[src/rtl/cap_sensor_scanner_pkg.sv]
// Shared definitions for the capacitive pad scanner: scan FSM encoding,
// default pad count and the memory-mapped register offsets seen by the CPU.
package cap_sensor_scanner_pkg;

  typedef enum logic [1:0] {
    ST_IDLE      = 2'd0,
    ST_DISCHARGE = 2'd1,
    ST_CHARGE    = 2'd2,
    ST_EVAL      = 2'd3
  } scan_state_t;

  localparam int NUM_PADS = 9;

  localparam logic [7:0] ADDR_TOUCHED      = 8'h00;
  localparam logic [7:0] ADDR_TOUCH_EVENT  = 8'h04;
  localparam logic [7:0] ADDR_CLEAR_EVENTS = 8'h08;
  localparam logic [7:0] ADDR_COUNT_SEL    = 8'h0C;

endpackage

[src/rtl/cap_pad_channel.sv]
// One pad: input synchronizer, charge-time capture, committed count,
// debounced touched bit and sticky touch event.
module cap_pad_channel #(
  parameter int CNT_W    = 16,
  parameter int TIMEOUT  = 4000,
  parameter int DEBOUNCE = 3
) (
  input  logic             clock,
  input  logic             reset,
  input  logic             pad_in,
  input  logic             clr_cap,
  input  logic             charging,
  input  logic             eval,
  input  logic             clr_event,
  input  logic [CNT_W-1:0] charge_cnt,
  input  logic [CNT_W-1:0] threshold,
  output logic             captured,
  output logic [CNT_W-1:0] count,
  output logic             touched,
  output logic             touch_event
);

  localparam int DB_W = $clog2(DEBOUNCE + 1);

  logic [1:0]       sync;
  logic [CNT_W-1:0] cap_cnt;
  logic [CNT_W-1:0] eval_cnt;
  logic [DB_W-1:0]  db_cnt;
  logic             raw;
  logic             flip;

  // A pad that never rose during the charge phase counts as TIMEOUT.
  assign eval_cnt = captured ? cap_cnt : CNT_W'(TIMEOUT);
  assign raw      = (eval_cnt >= threshold);
  assign flip     = (raw != touched) && (db_cnt == DB_W'(DEBOUNCE - 1));

  always_ff @(posedge clock or posedge reset) begin
    if (reset) begin
      sync        <= '0;
      captured    <= 1'b0;
      cap_cnt     <= '0;
      count       <= '0;
      db_cnt      <= '0;
      touched     <= 1'b0;
      touch_event <= 1'b0;
    end else begin
      sync <= {sync[0], pad_in};
      if (clr_cap) begin
        captured <= 1'b0;
      end else if (charging && sync[1] && !captured) begin
        captured <= 1'b1;
        cap_cnt  <= charge_cnt;
      end
      if (eval) begin
        count <= eval_cnt;
        if (raw == touched || flip) db_cnt <= '0;
        else                        db_cnt <= db_cnt + 1'b1;
        if (flip) touched <= ~touched;
      end
      // Set has priority over a same-cycle clear so no touch is lost.
      touch_event <= (touch_event & ~clr_event) | (eval && flip && !touched);
    end
  end

endmodule

[src/rtl/cap_sensor_scanner.sv]
// Capacitive pad scanner: discharge/charge/evaluate loop driving the shared
// charge line and timing every pad into a debounced touched mask.
module cap_sensor_scanner #(
  parameter int NUM_PADS         = cap_sensor_scanner_pkg::NUM_PADS,
  parameter int CNT_W            = 16,
  parameter int DISCHARGE_CYCLES = 500,
  parameter int TIMEOUT          = 4000,
  parameter int DEBOUNCE         = 3
) (
  input  logic                clock,
  input  logic                reset,
  input  logic                enable,
  input  logic [CNT_W-1:0]    threshold,
  input  logic [NUM_PADS-1:0] capacitive_sensors_in,
  output logic                capacitive_sensors_out,
  input  logic [NUM_PADS-1:0] clear_events,
  input  logic [3:0]          count_sel,
  output logic [CNT_W-1:0]    count_out,
  output logic [NUM_PADS-1:0] touched,
  output logic [NUM_PADS-1:0] touch_event,
  output logic                scan_done
);
  import cap_sensor_scanner_pkg::*;

  localparam int DIS_W = $clog2(DISCHARGE_CYCLES + 1);

  scan_state_t                    state;
  logic [DIS_W-1:0]               dis_cnt;
  logic [CNT_W-1:0]               charge_cnt;
  logic [NUM_PADS-1:0]            captured;
  logic [NUM_PADS-1:0][CNT_W-1:0] counts;

  always_ff @(posedge clock or posedge reset) begin
    if (reset) begin
      state                  <= ST_IDLE;
      dis_cnt                <= '0;
      charge_cnt             <= '0;
      capacitive_sensors_out <= 1'b0;
      scan_done              <= 1'b0;
    end else begin
      scan_done <= 1'b0;
      case (state)
        ST_IDLE: if (enable) begin
          state   <= ST_DISCHARGE;
          dis_cnt <= '0;
        end
        ST_DISCHARGE: if (dis_cnt == DIS_W'(DISCHARGE_CYCLES - 1)) begin
          state                  <= ST_CHARGE;
          charge_cnt             <= '0;
          capacitive_sensors_out <= 1'b1;
        end else begin
          dis_cnt <= dis_cnt + 1'b1;
        end
        ST_CHARGE: if (&captured || charge_cnt == CNT_W'(TIMEOUT - 1)) begin
          state                  <= ST_EVAL;
          capacitive_sensors_out <= 1'b0;
          scan_done              <= 1'b1;
        end else begin
          charge_cnt <= charge_cnt + 1'b1;
        end
        ST_EVAL: begin
          state   <= enable ? ST_DISCHARGE : ST_IDLE;
          dis_cnt <= '0;
        end
        default: state <= ST_IDLE;
      endcase
    end
  end

  cap_pad_channel #(
    .CNT_W   (CNT_W),
    .TIMEOUT (TIMEOUT),
    .DEBOUNCE(DEBOUNCE)
  ) u_pad [NUM_PADS-1:0] (
    .clock      (clock),
    .reset      (reset),
    .pad_in     (capacitive_sensors_in),
    .clr_cap    (state == ST_DISCHARGE),
    .charging   (state == ST_CHARGE),
    .eval       (state == ST_EVAL),
    .clr_event  (clear_events),
    .charge_cnt (charge_cnt),
    .threshold  (threshold),
    .captured   (captured),
    .count      (counts),
    .touched    (touched),
    .touch_event(touch_event)
  );

  always_comb begin
    count_out = '0;
    for (int i = 0; i < NUM_PADS; i++)
      if (count_sel == 4'(i)) count_out = counts[i];
  end

endmodule

[config.mk]
export PLATFORM = ihp-sg13g2
export DESIGN_NAME = cap_sensor_scanner
export DESIGN_NICKNAME = d
export VERILOG_FILES = /design/src/rtl/cap_sensor_scanner_pkg.sv /design/src/rtl/cap_pad_channel.sv /design/src/rtl/cap_sensor_scanner.sv
export SDC_FILE = /design/constraint.sdc
export NUM_CORES = 1
export LEC_CHECK = 0
export BUFFER_PORTS_ARGS = -buffer_cell sg13g2_buf_2
export CAP_MARGIN = 40
export CORE_MARGIN = 20
export CORE_UTILIZATION = 60
export CTS_CLUSTER_DIAMETER = 200
export DETAILED_ROUTE_END_ITERATION = 8
export HOLD_SLACK_MARGIN = 0.12
export PLACE_DENSITY = 0.86
export SLEW_MARGIN = 25
export SYNTH_ARGS = -nofsm -noshare
export SYNTH_HDL_FRONTEND = slang
export SYNTH_SLANG_ARGS = --single-unit
[constraint.sdc]
create_clock -name clock -period 10.1 [get_ports clock]
set_input_delay 1.01 -clock clock [delete_from_list [all_inputs] [get_ports clock]]
set_output_delay 1.01 -clock clock [all_outputs]
set_load 0.005 [all_outputs]
# Word-level counts from Yosys, hierarchy flattened
# Cells that the tools add are included.
op_classes:
  n_addsub: 11
  n_lt_le_gt_ge: 9
  eq_ne: 45
  n_mux: 61
  bitwise: 37
  n_reduce_logical: 109
ops:
  columns: ["op", "n"]
  rows:
  - ["$mux W16", 20]
  - ["$ge A16 B16 Y1", 9]
  - ["$logic_and A1 B1 Y1", 45]
  - ["$reduce_and A2 Y1", 18]
  - ["$pmux W16 S2", 1]
  - ["$pmux W9 S3", 1]
  - ["$mux W2", 12]
  - ["$mux W1", 23]
  - ["$eq A2 B2 Y1 const B", 11]
  - ["$reduce_bool A2 Y1", 10]
  - ["$not A1 Y1", 19]
  - ["$add A2 B1 Y2 const B", 9]
  - ["$logic_not A1 Y1", 18]
  - ["$mux W9", 2]
  - ["$add A16 B1 Y16 const B", 1]
  - ["$eq A16 B12 Y1 const B", 1]
  - ["$eq A4 B3 Y1 const B", 4]
  - ["$reduce_and A3 Y1", 4]
  - ["$logic_or A1 B1 Y1", 10]
  - ["$ne A2 B2 Y1 const B", 5]
  - ["$add A9 B1 Y9 const B", 1]
  - ["$and A1 B1 Y1", 9]
  - ["$eq A1 B1 Y1", 9]
  - ["$eq A9 B9 Y1 const B", 1]
  - ["other kinds (12)", 29]
word_totals:
  reg_bits: 380
  inputBits: 41
  output_inout_bits: 36
  word_cells: 340

# Logic depth before layout (Yosys ltp)
# Gate-level depths: netlist of the first run.
logic_depth:
  depth_word: 10
  depth_mapped: 13
  mapped_depth_nobuf: 8

# Cells and area by module
# From an unflattened synthesis of the first run, not the netlist that was laid out.
unflattened:
  cells_unflattened: 2232
  area_unflattened_um2: 37319.7
by_module_without_submodules:
  columns: ["module", "n_inst", "cells_per_inst", "area_each_um2", "seq_area_each_um2"]
  rows:
  - ["cap_pad_channel", 9, 212, 3670.3, 1910.6]
  - ["cap_sensor_scanner", 1, 324, 4287.0, 1420.7]

# Worst setup path after synthesis of the first run
# Ideal clock, no wire load.
synth_timing:
  kind: "input to output"
  startpoint: "in count_sel[1]"
  endpoint: "out count_out[11]"
  arrival_time_ns: 1.790
  t_required_ns: 9.090
  path_slack_ns: 7.300
  stages: 7
  path_cell_list: "buf_1 > nand2b_1 > nor2_1 > buf_1 > a22oi_1 > nand4_1 > nand2b_1"
synth_via:
  elab_chain_len: 10
  elab_cells_between_ends: 18
  classes_between: "8 x eq/ne; 9 x mux; 1 x reduce/logical"
synth_rtl:
  columns: ["element", "line_no", "text"]
  rows:
  - ["start, declared", "cap_sensor_scanner.sv:17", "input logic [3:0] count_sel,"]
  - ["$logic_not A4 Y1", "cap_sensor_scanner.sv:93", "if (count_sel == 4'(i)) count_out = counts[i];"]
  - ["$mux W16 (8 in a row)", "cap_sensor_scanner.sv:93", null]
  - ["$mux W16 (*)", "cap_sensor_scanner.sv:93", null]
  - ["end, declared", "cap_sensor_scanner.sv:18", "output logic [CNT_W-1:0] count_out,"]
# Mark *: on every way between the ends. The rest lies on a longest branch, timed or not.

# Worst setup path in the final report of the first run
layout_timing:
  startpoint: "in count_sel[1]"
  endpoint: "out count_out[12]"
# Same word-level chain as after synthesis.

==> impl_metrics.toml, run 1 <==
[sta]
post-route-period-util_pct = 33.8
fin_setup_tns_ps = 0
setup-violations-final = 0
fmax_mhz = 293
drv_fanout = 0
min_period_ps = 3410
hold_violations = 0
slew_headroom_pct = 80.3
fin_worst_skew_ps = 13.8
slew_viol_final = 0
rsz0062_at_grt = "false"
worstMarginPinSlew_ps = 494

[routing]
drtPass1Iterations = 5
routed_wl_um = 85800
drt-metal2-wl_um = 37200
via_count = 17500
ant_nets = 0
drc_errors = 0
wl_metal4_um = 9980
vias_per_cell = 7.57
wl_metal3_um = 38300
wl_per_cell_um = 37.2
drt-initial-drc-count = 1834

[worst_setup_path]
critical_path_buf_inv_count = 4
slowest_delay_ps = 310
crit_type = "primary input to output pin"
cp_top_family = "simple AND/OR/NAND/NOR gates"
r2r_cells = 11
crit_path_top_delay_cell = "nor2_1"
reg2reg_from = "u_pad[7].captured"
crit_path_end_kind = "output pin"
cp_cell_sequence = "buf_2 -> buf_1 -> nand2b_1 -> nor2_1 -> buf_1 -> a22oi_1 -> nand4_1 -> nand2b_1 -> buf_2"
r2r_slack_ps = 7590
cp_max_fo = 8
reg2reg_to = "u_pad[7].db_cnt[0]"
critical_path.startpoint_type = "primary input"
critPathRequiredTime_ps = 9090
crit_arrival_ps = 2400

[global_routing]
metal4_usage_pct = 2.42
antenna_found_initial = 0
grt_pass1_wl_um = 126000
grt_pass1_vias = 16500
grt_start_max_net_pins = 9
grtUsagemetal3_pct = 21.1
grt_usage_pct = 13.4
grt_use_metal2_pct = 31.2
gr-total-overflow = 0
grt_busiest_layer = "Metal2"

[place]
io_buffers = 76
place_congestion = 0.652
hpwlAfterDp_um = 66300

[worst_hold_path]
whs_path_depth = 0
hold_class = "flop to flop"
holdPathEnd = "u_pad[2].sync[1]"
hold_start = "u_pad[2].sync[0]"

[pwr]
p_comb_share_pct = 2.5
p_sw_share_pct = 14.7
switching_power_w = 0.000484
ir_drop_uv = 2110
p_leak_nw = 1590
p_seq_share_pct = 61.6
clkPwrFrac_pct = 35.9
power_density_nw_per_um2 = 84.4
p_int_w = 0.00280

[clock_tree]
numCtsBuffers = 57
insertion_delay_ps = 330
postCtsSetupBuffers = 0
cts_hold_buf = 0
cts_tree = "done"
cts_max_level = 3
cts_sinks = 380
cts_buffer_depth = 3
clk_pin_slew_ps = 30
clockRootBuffer = "buf_8"
post_cts_resized = 0

[flow_run]
maxCapViolations = 0

[floorplanning]
core_sq_um = 59800
taps = 0
dieWidth_um = 287
rows = 64
die_h_um = 287
start_util_pct = 61.5
die_area_sq_um = 82600
ioPinCount = 77

[yosys]
synth_nets = 2206
ys_seq_elements = 380
netlist_instances = 2165
synthDistinctLibCells = 41
synth.cell_area_sq_um = 36700
avgSynthCellArea_sq_um = 17.0
yosys_warnings = 1
seq_area_frac_synth_pct = 50.7

[run_status]
status = "finished clean"

[cells_and_area]
mostFrequentLayoutCells = "380 x dfrbpq_1, 307 x o21ai_1, 238 x buf_1"
post-route-util_pct = 65.1
drive_gt1_share_pct = 6.89
area_delta_synth_final_pct = 5.98
final_common_cell = "dfrbpq_1"
antenna_cells = 0
fin_nets = 2350
## sequential cells by signal, indices dropped and copies added, names as in the netlist
name,flops
capacitive_sensors_out,1
charge_cnt,16
scan_done,1
u_pad.db_cnt,18
u_pad.sync,18
u_pad.touch_event,9
dis_cnt,9
u_pad.count,144
u_pad.touched,9
u_pad.cap_cnt,144
u_pad.captured,9
state,2
## through the flow
stage	total power, W	hold WS, ps	cell area [sq um]	cells	worst slack, ps
2_1_floorplan	0.00214	184	36700	2165	2490
3_3_place_gp	0.00212	184	36500	2250	6860
3_5_place_dp	0.00212	186	36500	2250	6790
4_1_cts	0.00328	192	38900	2308	6750
5_1_grt	0.00334	196	38900	2308	6630
6_report	0.00329	194	38900	2308	6690
## final cells by class
cell class	count	area, sq um
flip-flops and latches	380	18600
clock inverters	1	10.9
inverters	164	931
repair buffers	314	2420
fillers	2646	20900
multi-input cells	1392	14600
clock buffers	57	2390
## layer usage
layer,vias to the layer above,share of wire (%)
Metal5,-,0.45
Metal4,58,12
Metal3,1288,45
Metal2,8111,43
Metal1,8018,-
## power by group through the flow
stage	combinational [W]	sequential [W]	clock, W
final	0.0000823	0.00203	0.00118
after floorplan	0.0000612	0.00208	0
after global placement	0.0000764	0.00204	0
after detailed placement	0.0000787	0.00204	0
after CTS	0.0000794	0.00203	0.00117
after global routing	0.0000873	0.00203	0.00123
## worst max-delay path by stage
| stage | startpoint | end | slack [ps] | cells after the start |
|---|---|---|---|---|
| 4_1_cts | count_sel[1] | count_out[12] | 6750 | 9 |
| 6_report | count_sel[1] | count_out[12] | 6690 | 9 |
| 5_1_grt | count_sel[1] | count_out[13] | 6630 | 9 |
| 2_1_floorplan | reset | capacitive_sensors_out | 2490 | 1 |
| 3_3_place_gp | count_sel[1] | count_out[7] | 6860 | 9 |
| 3_5_place_dp | count_sel[1] | count_out[12] | 6790 | 9 |
## worst register-to-register path: stages, from the launching register on
cell and delay (ps):
dfrbpq_1 260, buf_1 250, buf_1 200, buf_1 220, nand2_1 200, a221oi_1 170
a22oi_1 100, or3_1 190, and4_1 100, a221oi_1 320, xnor2_1 250, o21ai_1 120
## cells by family after synthesis
logic type	count (synthesis)	share of synthesized area [%]
flops	380	50.7
compound gates	539	14.7
buf+inv	393	9.66
simple gates	676	16.4
mux	156	7.70
xor+xnor	21	0.830
## Yosys cell counts
library cell | count | area (sq um)
buf_2 | 61 | 553
nand4_1 | 27 | 294
xnor2_1 | 9 | 131
nor2_1 | 82 | 595
inv_1 | 153 | 833
nor4_2 | 3 | 65.3
buf_16 | 9 | 408
dfrbpq_1 | 380 | 18600
inv_2 | 8 | 58.1
nor2b_1 | 62 | 562
nand3_1 | 108 | 980
or4_1 | 6 | 87.1
nor4_1 | 16 | 174
a21oi_1 | 54 | 490
mux2_1 | 156 | 2830
inv_4 | 2 | 21.8
buf_8 | 25 | 590
xor2_1 | 12 | 174
or3_1 | 9 | 114
nor3_1 | 15 | 136
nand2_1 | 166 | 1200
or2_1 | 12 | 109
and3_1 | 8 | 102
a22oi_1 | 111 | 1200
a221oi_1 | 39 | 566
and2_2 | 1 | 10.9
nand2b_2 | 1 | 14.5
inv_8 | 1 | 18.1
buf_1 | 121 | 878
a21o_1 | 28 | 356
buf_4 | 13 | 189
nor3_2 | 1 | 16.3
nor2b_2 | 2 | 25.4
nand2_2 | 2 | 21.8
nand2b_1 | 97 | 880
and3_2 | 2 | 25.4
nand3b_1 | 21 | 267
and4_1 | 7 | 102
and2_1 | 26 | 236
nor2_2 | 2 | 21.8
o21ai_1 | 307 | 2790
(Power assumes the default switching activity.)
==> inputs of run 2 (changes only) <==
- clock period: 10.1 -> 3.2 ns (I/O delays scaled with it)
==> run 2 against run 1 <==
Net effect:
- core utilization increased by 0.37 points
- cell count grew 0.74%
- non-clock buffer count grew 17
- via count grew 0.37%
- power increased to 3.2 times the previous value
- worst setup slack worse by 5600 ps
- die area unchanged
- clock skew is 0.71 ps lower
- clock power rose to 3.2 times the previous value
- sequential share of layout area is 0.27 points lower
- clock-buffer cell count unchanged
- routed wire length up 0.59%
==> impl_metrics.toml, run 2 (synthesized netlist as in run 1, its figures left out) <==
[worst_hold_path]
hold_class = "primary input to flop"
hold_start = "clear_events[6]"

[worst_setup_path]
cpMostUsedCell = "buf_1"
crit_path_end_kind = "flop"
crit_type = "flop to flop"
crit_arrival_ps = 2320
crit_path_top_delay_cell = "dfrbpq_1"
critPathRequiredTime_ps = 3390
cp_max_fo = 8
cp_cell_sequence = "buf_1 -> buf_1 -> nand2b_1 -> nor2_1 -> nor4_1 -> a221oi_1 -> nand3b_1 -> nand2_1 -> xnor2_1 -> o21ai_1"
critical_path_buf_inv_count = 2
reg2reg_from = "u_pad[0].captured"
startpoint = "u_pad[0].captured"
cp_top_family = "simple AND/OR/NAND/NOR gates"
slowest_delay_ps = 320
critical_path.startpoint_type = "flop"

[pwr]
ir_drop_uv = 6970
power_density_nw_per_um2 = 266
p_leak_nw = 1570

[routing]
drt-metal2-wl_um = 37700
wl_metal3_um = 38100
wl_per_cell_um = 37.1
via_count = 17500
wl_metal4_um = 9940
drtPass1Iterations = 9
ant_nets = 0
drc_errors = 0
routed_wl_um = 86300
vias_per_cell = 7.54
drt-initial-drc-count = 1726

[clock_tree]
cts_max_level = 3
clockRootBuffer = "buf_8"
postCtsSetupBuffers = 0
clk_pin_slew_ps = 30
numCtsBuffers = 57
insertion_delay_ps = 330
cts_sinks = 380
post_cts_resized = 0
cts_tree = "done"
cts_buffer_depth = 3

[cells_and_area]
area_delta_synth_final_pct = 6.58
fill_cells = 2682
multi_input_area_sq_um = 14600
final_common_cell = "dfrbpq_1"
drive_gt1_share_pct = 7.10
mostFrequentLayoutCells = "380 x dfrbpq_1, 307 x o21ai_1, 241 x buf_1"
antenna_cells = 0
postLayoutCellArea_sq_um = 39200
top_regs = "u_pad.cap_cnt x144, u_pad.count x144"
fin_nets = 2367
register_area_sq_um = 18600

[sta]
slew_headroom_pct = 72.2
post-route-period-util_pct = 66.6
fmax_mhz = 469
hold_violations = 0
min_period_ps = 2130
drv_fanout = 0
setup-violations-final = 0
fin_setup_tns_ps = 0
worstMarginPinSlew_ps = 698
slew_viol_final = 0
fin_worst_skew_ps = 13.1
rsz0062_at_grt = "false"

[global_routing]
grt_usage_pct = 13.5
grt_start_max_net_pins = 9
gr-total-overflow = 0
grt_pass1_vias = 16900
grt_pass1_wl_um = 128000
antenna_found_initial = 0

[floorplanning]
die_h_um = 287
dieWidth_um = 287
ioPinCount = 77
core_sq_um = 59800
start_util_pct = 61.5
rows = 64
taps = 0
die_area_sq_um = 82600

[place]
place_congestion = 0.694
hpwlAfterDp_um = 66200
place_area_sq_um = 36600
io_buffers = 76

[flow_run]
maxCapViolations = 0

[run_status]
status = "finished clean"
==> run 2: changes by cell type in the layout (fill, tap and decap cells not counted) <==
cell / previous run / this run
inv_1: 153 / 152
buf_1: 238 / 241
inv_4: 3 / 4
dlygate4sd3_1: 0 / 9
buf_2: 76 / 81
==> run 2: path summary, 6_finish.rpt <==
check	endpoint	slack [ps]	depth (start not counted)
min reg2reg	u_pad[1].sync[1]	190	0
min in group asynchronous	u_pad[3].cap_cnt[4]	380	3
min	u_pad[6].touch_event	180	3
max in group asynchronous	u_pad[7].count[13]	1900	6
max	u_pad[0].db_cnt[0]	1070	10
max reg2reg	u_pad[0].db_cnt[0]	1070	10
==> run 2: worst reg2reg max path: stages, from the launching register on <==
cell	delay, ps
dfrbpq_1	320
buf_1	260
buf_1	230
nand2b_1	140
nor2_1	90
nor4_1	80
a221oi_1	240
nand3b_1	130
nand2_1	200
xnor2_1	170
o21ai_1	120
==> run 2: where the power goes <==
part / internal, W / switching, W
Clock: 0.00238 / 0.00136
Sequential: 0.00639 / 0.00000311
Combinational: 0.0000839 / 0.000188
==> run 2: timing repair <==
action / CTS / global route
hold buffers: 9 / 0
hold endpoints to repair: 9 / 0
endpoints found under the setup margin: 0 / 0
==> run 2: routing by layer <==
layer / track usage, % / vias to the layer above / share of wire, %
Metal3: 21.4 / 1240 / 44
Metal1: - / 8070 / -
Metal4: 2.58 / 90 / 12
Metal2: 31.2 / 8140 / 44
Metal5: 0.0294 / - / 0.67
==> run 2: per-stage QoR <==
| step | total power [W] | utilization, % | setup WS [ps] | hold WS, ps | std cells |
|---|---|---|---|---|---|
| 3_3_place_gp | 0.00669 | 61.2 | 1090 | 185 | 2258 |
| 3_5_place_dp | 0.00670 | 61.2 | 1040 | 184 | 2258 |
| 2_1_floorplan | 0.00666 | - | 1030 | 184 | 2165 |
| 5_1_grt | 0.0106 | 65.5 | 1010 | 145 | 2325 |
| 6_report | 0.0104 | 65.5 | 1070 | 178 | 2325 |
| 4_1_cts | 0.0104 | 65.5 | 1150 | 142 | 2325 |
==> run 2: cell type report <==
| type | instances | share of cell area (%) |
|---|---|---|
| Clock buffer | 57 | 6.10 |
| Clock inverter | 1 | 0.0278 |
| Inverter | 164 | 2.39 |
| Multi-Input combinational cell | 1392 | 37.2 |
| Sequential cell | 380 | 47.5 |
| Timing Repair Buffer | 331 | 6.72 |
==> inputs of run 3 (changes only) <==
- ABC_AREA: not set -> 1
- CORE_UTILIZATION: 60 -> 55
- PLACE_DENSITY: 0.86 -> 0.83
- clock period: 3.2 -> 1.9 ns (I/O delays scaled with it)
==> run 3 against run 2 <==
Net effect:
- sequential power increased by 70%
- routed wire length decreased by 6.7%
- fmax increased by 19%
- cell count increased by 8.3%
- flip-flop and latch count unchanged
- worst hold slack improved by 14 ps
- core utilization decreased by 2.9 points
- clock-buffer cell count unchanged
- synthesized cell count increased by 4.0%
- largest cell class unchanged
==> impl_metrics.toml, run 3 <==
[routing]
drc_errors = 0
wl_per_cell_um = 32.0
drtPass1Iterations = 5
drt-initial-drc-count = 1597
via_count = 17500
ant_nets = 0
routed_wl_um = 80500
vias_per_cell = 6.95

[sta]
slew_headroom_pct = 77.8
post-route-period-util_pct = 93.9
fin_setup_tns_ps = 0
setup-violations-final = 0
min_period_ps = 1780
drv_fanout = 0
fmax_mhz = 561
hold_violations = 0
rsz0062_at_grt = "false"
worstMarginPinSlew_ps = 558
slew_viol_final = 0
fin_worst_skew_ps = 13.7

[global_routing]
grt_pass1_vias = 16600
gr-total-overflow = 0
grt_start_max_net_pins = 9
grt_pass1_wl_um = 121000
antenna_found_initial = 0
grt_usage_pct = 12.2

[cells_and_area]
antenna_cells = 0
area_delta_synth_final_pct = 11.7
mostFrequentLayoutCells = "534 x nand2_1, 378 x dfrbpq_1, 339 x o21ai_1"
drive_gt1_share_pct = 8.77
fill_cells = 2988
register_area_sq_um = 18600
postLayoutCellArea_sq_um = 38500
final_common_cell = "nand2_1"
fin_nets = 2561
multi_input_area_sq_um = 12900
post-route-util_pct = 62.6
top_regs = "u_pad.cap_cnt x144, u_pad.count x144"

[worst_setup_path]
cpMostUsedCell = "nand2_1"
crit_path_top_delay_cell = "dfrbpq_1"
cp_max_fo = 8
crit_path_end_kind = "flop"
r2r_slack_ps = 120
cp_cell_sequence = "buf_1 -> buf_1 -> nand2_1 -> xnor2_1 -> nand4_1 -> nor3_1 -> nand2_1 -> nand2_1 -> nand2_1 -> nand3_1 -> a21oi_1"
critical_path.startpoint_type = "flop"
crit_type = "flop to flop"
critPathRequiredTime_ps = 2110
crit_arrival_ps = 1990
slowest_delay_ps = 260

[clock_tree]
postCtsSetupBuffers = 0
cts_tree = "done"
numCtsBuffers = 57
cts_sinks = 380
clk_pin_slew_ps = 30
cts_buffer_depth = 3
insertion_delay_ps = 330
clockRootBuffer = "buf_8"
cts_max_level = 3

[yosys]
synth_nets = 2292
synthDistinctLibCells = 32
ys.flop_type = "dfrbpq_1"
synth_comb_area_leader = "simple AND/OR/NAND/NOR gates"
ys_top_cells_by_count = "535 x nand2_1, 380 x dfrbpq_1, 339 x o21ai_1, 213 x inv_1, 123 x nor2_1"
yosys_warnings = 1
yosys.area.top_type_share_pct = 54.1
netlist_instances = 2251
avgSynthCellArea_sq_um = 15.3
synth.cell_area_sq_um = 34400
yosysTopAreaCell = "dfrbpq_1"
seq_area_frac_synth_pct = 54.1
synth_compound_gate_area_share_pct = 15.5
muxShareOfSynthArea_pct = 0.948
ys_seq_elements = 380
synthTopCellsByArea = "dfrbpq_1 54%, nand2_1 11%, o21ai_1 8.9%, inv_1 3.4%, a22oi_1 3.0%"
yosysMostFrequentCell = "nand2_1"
synth_simple_gate_area_share_pct = 20.9
synth_xor_area_share_pct = 0.211

[place]
place_congestion = 0.539
io_buffers = 76
place_area_sq_um = 35700
hpwlAfterDp_um = 62700

[pwr]
power_density_nw_per_um2 = 461
ir_drop_uv = 21000
p_leak_nw = 1680

[floorplanning]
rows = 65
start_util_pct = 56.1
die_area_sq_um = 84200
ioPinCount = 77
taps = 0
dieWidth_um = 290
core_sq_um = 61400
die_h_um = 290

[flow_run]
maxCapViolations = 0

[run_status]
status = "finished clean"

[worst_hold_path]
hold_class = "flop to flop"
[run 3: changes by cell type after synthesis, moves of 24 or more]
| cell | delta |
|---|---|
| inv_1 | +60 |
| a21oi_1 | +26 |
| and2_1 | -24 |
| o21ai_1 | +32 |
| nand2_1 | +369 |
| nor3_1 | +31 |
| nor2b_1 | -30 |
| mux2_1 | -138 |
| buf_2 | -48 |
| nor2_1 | +41 |
| nand2b_1 | -75 |
| nand3_1 | -50 |
[run 3: path summary, 6_finish.rpt]
kind / end / cells past startpoint / startpoint
worst max-delay path: u_pad[7].db_cnt[0] / 11 / u_pad[7].captured
worst min-delay path: u_pad[4].sync[1] / 0 / u_pad[4].sync[0]
worst max register to register: u_pad[7].db_cnt[0] / 11 / u_pad[7].captured
worst min register to register: u_pad[4].sync[1] / 0 / u_pad[4].sync[0]
max in group asynchronous: u_pad[2].cap_cnt[14] / 5 / reset
min in group asynchronous: u_pad[7].captured / 3 / reset
[run 3: worst max-delay path: cells and delay by family (launching register included)]
kind | cells | cell delay (ps)
xor+xnor | 1 | 110
buf+inv | 2 | 410
simple gates | 7 | 830
compound gates | 1 | 60
flops | 1 | 260
[run 3: metal layers]
metal   share of wire [%]  vias up  global-route usage (%)  wire length (um)
Metal3                 47     1022                    20.2             37500
Metal4                7.9       25                   0.762              6360
Metal5               0.21        -                       0               170
Metal2                 45     8164                    28.7             36500
Metal1                  -     8291                       -                 -
[run 3: kinds of logic (layout without fill, tap and decap cells)]
| group | after synthesis | count (layout) |
|---|---|---|
| AO/OA/AOI/OAI | 550 | 550 |
| flip-flops | 380 | 380 |
| AND/OR/NAND/NOR | 903 | 903 |
| multiplexers | 18 | 18 |
| buffers and inverters | 395 | 663 |
| XOR/XNOR | 5 | 5 |
[run 3: through the flow]
stage,std cells,power (W),setup slack [ps],hold WS (ps)
after detailed placement,2442,0.0115,34.9,184
after global placement,2442,0.0115,138,185
final,2519,0.0177,117,192
after global routing,2519,0.0180,12.6,198
after CTS,2519,0.0177,69.4,193
after floorplan,2251,0.0113,571,184
[run 3: timing repair]
action                                  CTS  global route
hold buffers                             19             0
hold endpoints to repair                 19             0
gates resized for setup                   1             5
endpoints found under the setup margin    2             6
[run 3: report_power, final]
group | switching (W) | internal (W)
Clock | 0.00227 | 0.00400
Combinational | 0.000413 | 0.000172
Sequential | 0.0000260 | 0.0108
[run 3: cell type report]
class,instances,area share (%)
multi-input cells,1476,33.6
clock inverters,1,0.0283
repair buffers,373,8.22
inverters,232,3.53
clock buffers,57,6.21
flip-flops and latches,380,48.4
